==> config.mk <==
export PLATFORM = ihp-sg13g2
export DESIGN_NAME = mult_seq_ctrl_flat
export DESIGN_NICKNAME = d
export VERILOG_FILES = /design/src/rtl/mult_seq_ctrl_if.sv /design/src/rtl/mult_seq_ctrl.sv /design/src/flat_wrapper.sv
export SDC_FILE = /design/constraint.sdc
export NUM_CORES = 1
export LEC_CHECK = 0
export ABC_AREA = 1
export BUFFER_PORTS_ARGS = -buffer_cell sg13g2_buf_2
export CAP_MARGIN = 20
export CORE_AREA = 22 22 85 88
export DETAILED_ROUTE_END_ITERATION = 6
export DIE_AREA = 0 0 107 110
export SLEW_MARGIN = 20
export SYNTH_ARGS = -nofsm -noshare
export SYNTH_HDL_FRONTEND = slang
export SYNTH_SLANG_ARGS = --single-unit
==> constraint.sdc <==
create_clock -name clk -period 2.7 [get_ports clk]
set_clock_uncertainty 0.1 [all_clocks]
set_input_delay 0.675 -clock clk [delete_from_list [all_inputs] [get_ports clk]]
set_output_delay 0.675 -clock clk [all_outputs]
set_load 0.01 [all_outputs]
==> src/rtl/mult_seq_ctrl_if.sv <==
// rtl/mult_seq_ctrl_if.sv - start/status and datapath control bundle for the shift-add multiplier sequencer
interface mult_seq_ctrl_if #(
  parameter int DW = 16
);
  localparam int CW = $clog2(DW);

  logic          start;
  logic          mplr_lsb;
  logic          mplr_zero;
  logic          ready;
  logic          busy;
  logic          l_s;
  logic          permit;
  logic          add_en;
  logic          done;
  logic          start_err;
  logic [CW-1:0] step;

  modport master (
    output start, mplr_lsb, mplr_zero,
    input  ready, busy, l_s, permit, add_en, done, start_err, step
  );

  modport slave (
    input  start, mplr_lsb, mplr_zero,
    output ready, busy, l_s, permit, add_en, done, start_err, step
  );
endinterface

==> src/rtl/mult_seq_ctrl.sv <==
// rtl/mult_seq_ctrl.sv - sequencer driving load, shift-hold and accumulate strobes of the shift-add multiplier
module mult_seq_ctrl #(
  parameter  int DW = 16,
  localparam int CW = $clog2(DW)
) (
  input  logic          clk,
  input  logic          rst,
  mult_seq_ctrl_if.slave bus
);

  typedef enum logic [1:0] {
    S_IDLE,
    S_LOAD,
    S_RUN,
    S_DONE
  } state_t;

  state_t        state_q, state_d;
  logic [CW-1:0] step_q, step_d;
  logic          start_err_q;
  logic          last_step;

  logic          ready_c, busy_c, l_s_c, permit_c, add_en_c, done_c;

  assign last_step = (step_q == CW'(DW - 1));

  always_ff @(posedge clk or negedge rst) begin
    if (!rst) begin
      state_q     <= S_IDLE;
      step_q      <= '0;
      start_err_q <= 1'b0;
    end else begin
      state_q     <= state_d;
      step_q      <= step_d;
      // Any start seen outside IDLE is flagged; it is never queued.
      start_err_q <= bus.start && (state_q != S_IDLE);
    end
  end

  always_comb begin
    state_d  = state_q;
    step_d   = step_q;
    ready_c  = 1'b0;
    busy_c   = 1'b0;
    l_s_c    = 1'b0;
    permit_c = 1'b1;
    add_en_c = 1'b0;
    done_c   = 1'b0;

    case (state_q)
      S_IDLE: begin
        ready_c = 1'b1;
        if (bus.start) state_d = S_LOAD;
      end
      S_LOAD: begin
        busy_c  = 1'b1;
        l_s_c   = 1'b1;
        step_d  = '0;
        state_d = S_RUN;
      end
      S_RUN: begin
        busy_c   = 1'b1;
        permit_c = 1'b0;
        add_en_c = bus.mplr_lsb;
        // Step freezes on the exit cycle so the counter never passes DW-1.
        if (last_step || bus.mplr_zero) begin
          state_d = S_DONE;
        end else begin
          step_d = step_q + 1'b1;
        end
      end
      S_DONE: begin
        done_c  = 1'b1;
        state_d = S_IDLE;
      end
      default: begin
        state_d = S_IDLE;
      end
    endcase
  end

  assign bus.ready     = ready_c;
  assign bus.busy      = busy_c;
  assign bus.l_s       = l_s_c;
  assign bus.permit    = permit_c;
  assign bus.add_en    = add_en_c;
  assign bus.done      = done_c;
  assign bus.start_err = start_err_q;
  assign bus.step      = step_q;

endmodule
==> src/flat_wrapper.sv <==
// flat-port wrapper written by rule: the top's interface ports become plain ports
module mult_seq_ctrl_flat 
#(
  parameter  int DW = 16,
  localparam int CW = $clog2(DW)
)
  (clk, rst, bus_start, bus_mplr_lsb, bus_mplr_zero, bus_ready, bus_busy, bus_l_s, bus_permit, bus_add_en, bus_done, bus_start_err, bus_step);
  mult_seq_ctrl_if #(.DW(DW)) bus_i ();
  input  logic clk;
  input  logic rst;
  input wire logic [$bits(bus_i.start)-1:0] bus_start;
  input wire logic [$bits(bus_i.mplr_lsb)-1:0] bus_mplr_lsb;
  input wire logic [$bits(bus_i.mplr_zero)-1:0] bus_mplr_zero;
  output wire logic [$bits(bus_i.ready)-1:0] bus_ready;
  output wire logic [$bits(bus_i.busy)-1:0] bus_busy;
  output wire logic [$bits(bus_i.l_s)-1:0] bus_l_s;
  output wire logic [$bits(bus_i.permit)-1:0] bus_permit;
  output wire logic [$bits(bus_i.add_en)-1:0] bus_add_en;
  output wire logic [$bits(bus_i.done)-1:0] bus_done;
  output wire logic [$bits(bus_i.start_err)-1:0] bus_start_err;
  output wire logic [$bits(bus_i.step)-1:0] bus_step;
  assign bus_i.start = bus_start;
  assign bus_i.mplr_lsb = bus_mplr_lsb;
  assign bus_i.mplr_zero = bus_mplr_zero;
  assign bus_ready = bus_i.ready;
  assign bus_busy = bus_i.busy;
  assign bus_l_s = bus_i.l_s;
  assign bus_permit = bus_i.permit;
  assign bus_add_en = bus_i.add_en;
  assign bus_done = bus_i.done;
  assign bus_start_err = bus_i.start_err;
  assign bus_step = bus_i.step;
  mult_seq_ctrl #(.DW(DW)) u_core (.clk(clk), .rst(rst), .bus(bus_i));
endmodule
==> results of run 1 <==
-- metrics by stage --
step                      power, W  setup slack [ns]
final                     0.000389              1.02
after global routing      0.000418             0.979
after CTS                 0.000397              1.02
after detailed placement  0.000345              1.02
after global placement    0.000340              1.02
after floorplan           0.000278              1.13
-- worst reg2reg max path, delay by kind of cell (launching register included) --
family	cells	stage delay (ns)
and+or+nand+nor	5	0.54
DFF	1	0.25
buffers and inverters	1	0.04
-- area by class of cell --
class | instances | area, um2
Multi-Input combinational cell | 34 | 287
Inverter | 8 | 50.8
Sequential cell | 7 | 343
Clock buffer | 3 | 27.2
Clock inverter | 1 | 5.44
Timing Repair Buffer | 15 | 136
Fill cell | 302 | 3190
-- worst paths after layout --
| path | start | end | slack, ns | cells after the start |
|---|---|---|---|---|
| max | bus_mplr_lsb | bus_add_en | 1.02 | 3 |
| min | u_core.bus.step[0] | u_core.bus.step[0] | 0.25 | 2 |
| max reg2reg | u_core.state_q[1] | u_core.bus.step[1] | 1.66 | 6 |
| min reg2reg | u_core.bus.step[0] | u_core.bus.step[0] | 0.25 | 2 |
| max in group asynchronous | rst | u_core.state_q[1] | 1.81 | 1 |
| min in group asynchronous | rst | u_core.bus.step[0] | 0.66 | 1 |
-- metal layers --
layer   vias to the layer above  wire length [um]  track usage
Metal4                        0                44      0.00204
Metal2                      148               891       0.0527
Metal1                      193                 -            -
Metal3                        4               701       0.0299
Metal5                        -                 0            0
-- sequential cells by signal, indices dropped and copies added (netlist names) --
name                  flops
u_core.bus.step           4
u_core.bus.start_err      1
u_core.state_q            2
-- power groups by stage --
stage	clock, W	combinational, W	sequential (W)
2_1_floorplan	0	0.0000757	0.000202
6_report	0.0000503	0.000139	0.000200
5_1_grt	0.0000584	0.000158	0.000201
3_5_place_dp	0	0.000143	0.000202
3_3_place_gp	0	0.000139	0.000201
4_1_cts	0.0000531	0.000144	0.000200
-- cells in the final DEF, fill, tap and decap left out --
cell / instances
nor2b_1: 2
inv_1: 7
dfrbpq_1: 7
o21ai_1: 1
buf_2: 18
nor3_1: 2
nand2_1: 11
nand3_1: 5
nand2_2: 3
nor2_1: 7
nor2b_2: 1
nand2b_1: 1
nor2_2: 1
inv_4: 1
inv_2: 1
-- logic make-up (layout without fill, tap and decap cells) --
group                  after synthesis  in the layout  share of synthesized area
DFF                                  7              7                      0.504
buffers and inverters                8             27                     0.0747
AOI/OAI and AO/OA                    1              1                     0.0133
and+or+nand+nor                     33             33                      0.408
==> metrics.md, run 1 <==
| Metric | Value |
|---|---|
| FP Rows | `17` |
| RD Place Congestion | `0.488` |
| Synth warn | `1` |
| Synth Register Bits | `7` |
| WP data arrival | `0.90 ns` |
| Final nets | `74` |
| Clock share of power | `0.129` |
| Setup crit end kind | `output port` |
| Area grow syn2layout | `24.8%` |
| Core box area | `0.00404 mm2` |
| Synthesized netlist net count | `54` |
| Synth top area cells | `dfrbpq_1 (50%), nand2_1 (12%), nor2_1 (7.5%)` |
| Post-CTS resize count | `0` |
| Diodes inserted | `0` |
| Mapped Cells | `49` |
| Distinct cells, synth | `14` |
| CTS Root Cell | `buf_2` |
| Synth top cells by count | `nand2_1 (11), dfrbpq_1 (7), nor2_1 (7), inv_1 (6), nand3_1 (5)` |
| Drt via density | `5.07` |
| Post-route cell area | `849 um2` |
| Reg power frac | `0.514` |
| Syn Area/Cell | `13.9 um2` |
| CP Max Fanout | `1` |
| CTS Buf Count | `3` |
| Min Tclk post-route | `1.68 ns` |
| Grt total ovfl | `0` |
| CTS tree | `built` |
| CP Launch Type | `primary input` |
| Worst Path Buf+Inv | `2` |
| I/O pins | `16` |
| Area leader, netlist | `dfrbpq_1` |
| Die Width | `107 um` |
| Clock Latency Late Sink | `0.16 ns` |
| CP Cell Sequence | `buf_2, nor2b_1, buf_2` |
| Max-slew violation count | `0` |
| Sink Count | `7` |
| Crit-path most repeated cell | `buf_2` |
| Rel. slew slack | `0.893` |
| # hold bufs at CTS | `0` |
| Comb pwr share | `0.357` |
| Die Y | `110 um` |
| Clk buf depth | `2` |
| Vias post-DR | `345` |
| Max cap viols | `0` |
| Final hold viol count | `0` |
| DRT Pass-1 Iters | `4` |
| Outcome | `finished clean` |
| Switching Fraction | `0.329` |
| Residual DRC | `0` |
| Largest net degree at the start of global routing | `8` |
| Share of the synthesized area in the top cell type | `0.504` |
| WL per Instance | `24.1 um` |
| Final wirelength | `1.64 mm` |
| Placed insts | `64` |
| Count of final setup violators | `0` |
| Layout Cells excl Fill | `68` |
| Top delay family on crit path | `buffers and inverters` |
| Hold Path Class | `reg -> reg` |
| Fmax achieved | `0.596 GHz` |
| Total Die Area | `0.0118 mm2` |
| Sequential area share after synthesis | `0.504` |
| Starting Density | `0.168` |
| Max incr delay on CP | `0.09 ns` |
| Post-Synthesis Cell Area | `680 um2` |
| Critical path's slowest cell | `buf_2` |
| RSZ-0062 raised after global routing | `no` |
| Share of cells above drive strength 1 | `0.368` |
| Initial antenna violation count | `0` |
| Min Hold Slack | `0.247 ns` |
| Net Switching | `0.000128 W` |
| Max-fanout violation count | `0` |
| Clock transition at path regs | `0.05 ns` |
| First-pass GRT wire length | `2.33 mm` |
| Worst-Margin Slew | `0.268 ns` |
| Final period util | `0.622` |
| Placed cell area | `816 um2` |
| Port bufs | `15` |
| Tot GR Track Use | `0.0205` |
| H-tree level count | `1` |
| Leakage power | `200 nW` |
| Int Power | `0.000261 W` |
| DRT iter0 DRCs | `34` |
| Detail Route Antenna Nets | `0` |
| Worst Setup Path Type | `in -> out` |
| Ys flop type | `dfrbpq_1` |
| Count leader, synth | `nand2_1` |
| Worst IR Drop VDD | `1.04 mV` |
| Post-CTS Setup Inserts | `0` |
| Number of global-route vias before repair | `347` |
| Fin util | `0.210` |
| Setup TNS | `0 ns` |
| Pwr/cell area | `458 mW/mm2` |
| Tap Cells | `0` |
| Critical Path RT | `1.92 ns` |
| Post-DP HPWL | `1.32 mm` |
(Power assumes the default switching activity.)
==> run 2: changes to the inputs <==
==> constraint.sdc (replaced) <==
create_clock -name clk -period 1.56 [get_ports clk]
set_clock_uncertainty 0.1 [all_clocks]
set_input_delay 0.39 -clock clk [delete_from_list [all_inputs] [get_ports clk]]
set_output_delay 0.39 -clock clk [all_outputs]
set_load 0.01 [all_outputs]
==> metrics.md, run 2 (synthesis results as in run 1) <==
| Metric | Value |
|---|---|
| Max-fanout violation count | `0` |
| Placed cell area | `816 um2` |
| CP Launch Type | `flop` |
| Diodes inserted | `0` |
| Core box area | `0.00404 mm2` |
| Hold Path Class | `reg -> reg` |
| Final wirelength | `1.58 mm` |
| Post-route cell area | `849 um2` |
| RD Place Congestion | `0.487` |
| Commonest non-fill, non-tap cell in the layout | `buf_2` |
| Max-slew violation count | `0` |
| CTS Buf Count | `3` |
| Final nets | `74` |
| DRT iter0 DRCs | `21` |
| RSZ-0062 raised after global routing | `no` |
| CTS Root Cell | `buf_2` |
| Residual DRC | `0` |
| Total Die Area | `0.0118 mm2` |
| Final period util | `0.847` |
| Die Y | `110 um` |
| Pwr/cell area | `791 mW/mm2` |
| Initial antenna violation count | `0` |
| Commonest non-fill, non-tap cells in the layout | `buf_2 (18), nand2_1 (11), inv_1 (7), nor2_1 (7), dfrbpq_1 (7)` |
| Leakage power | `201 nW` |
| # hold bufs at CTS | `0` |
| Clock Latency Late Sink | `0.16 ns` |
| Clk buf depth | `2` |
| Clock transition at path regs | `0.06 ns` |
| Count of final setup violators | `0` |
| PnR worst setup slack | `0.238 ns` |
| Max reg flops | `4` |
| Port bufs | `15` |
| Setup crit end kind | `output port` |
| Largest net degree at the start of global routing | `8` |
| Worst-Margin Slew | `0.258 ns` |
| WP data arrival | `0.83 ns` |
| Detail Route Antenna Nets | `0` |
| Worst Setup Path Type | `reg -> out` |
| FP Rows | `17` |
| Max cap viols | `0` |
| Min Tclk post-route | `1.32 ns` |
| Drt via density | `4.87` |
| Worst IR Drop VDD | `2.37 mV` |
| Number of global-route vias before repair | `353` |
| CP Max Fanout | `7` |
| Sink Count | `7` |
| Outcome | `finished clean` |
| H-tree level count | `1` |
| Grt total ovfl | `0` |
| Reg-to-Reg Start | `u_core.state_q[1]` |
| Fin util | `0.210` |
| Launch point of the worst path | `u_core.state_q[0]` |
| Final hold viol count | `0` |
| DRT Pass-1 Iters | `2` |
| Post-CTS resize count | `0` |
| Area grow syn2layout | `24.8%` |
| Vias post-DR | `331` |
| WL per Instance | `23.2 um` |
| Tot GR Track Use | `0.0211` |
| Tap Cells | `0` |
| Critical Path RT | `1.07 ns` |
| Post-DP HPWL | `1.29 mm` |
| Die Width | `107 um` |
| I/O pins | `16` |
| Rel. slew slack | `0.897` |
| Starting Density | `0.168` |
| Setup TNS | `0 ns` |
| Hold wc startpoint | `u_core.bus.step[3]` |
| CTS tree | `built` |
| Share of cells above drive strength 1 | `0.368` |
| Post-CTS Setup Inserts | `0` |
| Fmax achieved | `0.757 GHz` |
| Placement-stage worst setup slack | `0.423 ns` |
| First-pass GRT wire length | `2.46 mm` |
run 2: cell counts in the layout (fill, tap and decap cells not counted):
Identical to the previous run, type by type.
run 2: report_power, final:
part	switching (W)	internal, W
clock network	0.0000473	0.0000400
registers	0.0000330	0.000312
logic	0.000140	0.0000992
run 2: stage by stage:
step | total power [W] | std cells | hold slack [ns]
floorplan | 0.000480 | 49 | 0.224
global placement | 0.000589 | 64 | 0.217
detailed placement | 0.000593 | 64 | 0.228
CTS | 0.000684 | 68 | 0.246
global route | 0.000728 | 68 | 0.282
finish | 0.000671 | 68 | 0.243
run 2: area by class of cell:
class / instances / area [um2]
Clock buffer: 3 / 27.2
Clock inverter: 1 / 5.44
Fill cell: 296 / 3190
Inverter: 8 / 50.8
Multi-Input combinational cell: 34 / 287
Sequential cell: 7 / 343
Timing Repair Buffer: 15 / 136
run 2: critical path, stage by stage, from the launching register on:
cell	delay (ns)
dfrbpq_1	0.22
inv_1	0.06
nor2_1	0.10
inv_1	0.14
nand2_1	0.06
buf_2	0.09
run 2: worst paths after layout:
path | slack, ns | cells after the start | endpoint
max | 0.24 | 5 | bus_busy
min | 0.24 | 2 | u_core.bus.step[3]
max reg2reg | 0.53 | 6 | u_core.bus.step[2]
min reg2reg | 0.24 | 2 | u_core.bus.step[3]
max in group asynchronous | 0.95 | 1 | u_core.bus.start_err
min in group asynchronous | 0.38 | 1 | u_core.bus.step[2]
run 2: per-layer routing:
metal   routed length (um)  part of all wire  track usage
Metal5                   0                 0            0
Metal4                   0                 0            0
Metal3                 681              0.43       0.0325
Metal2                 895              0.57       0.0543
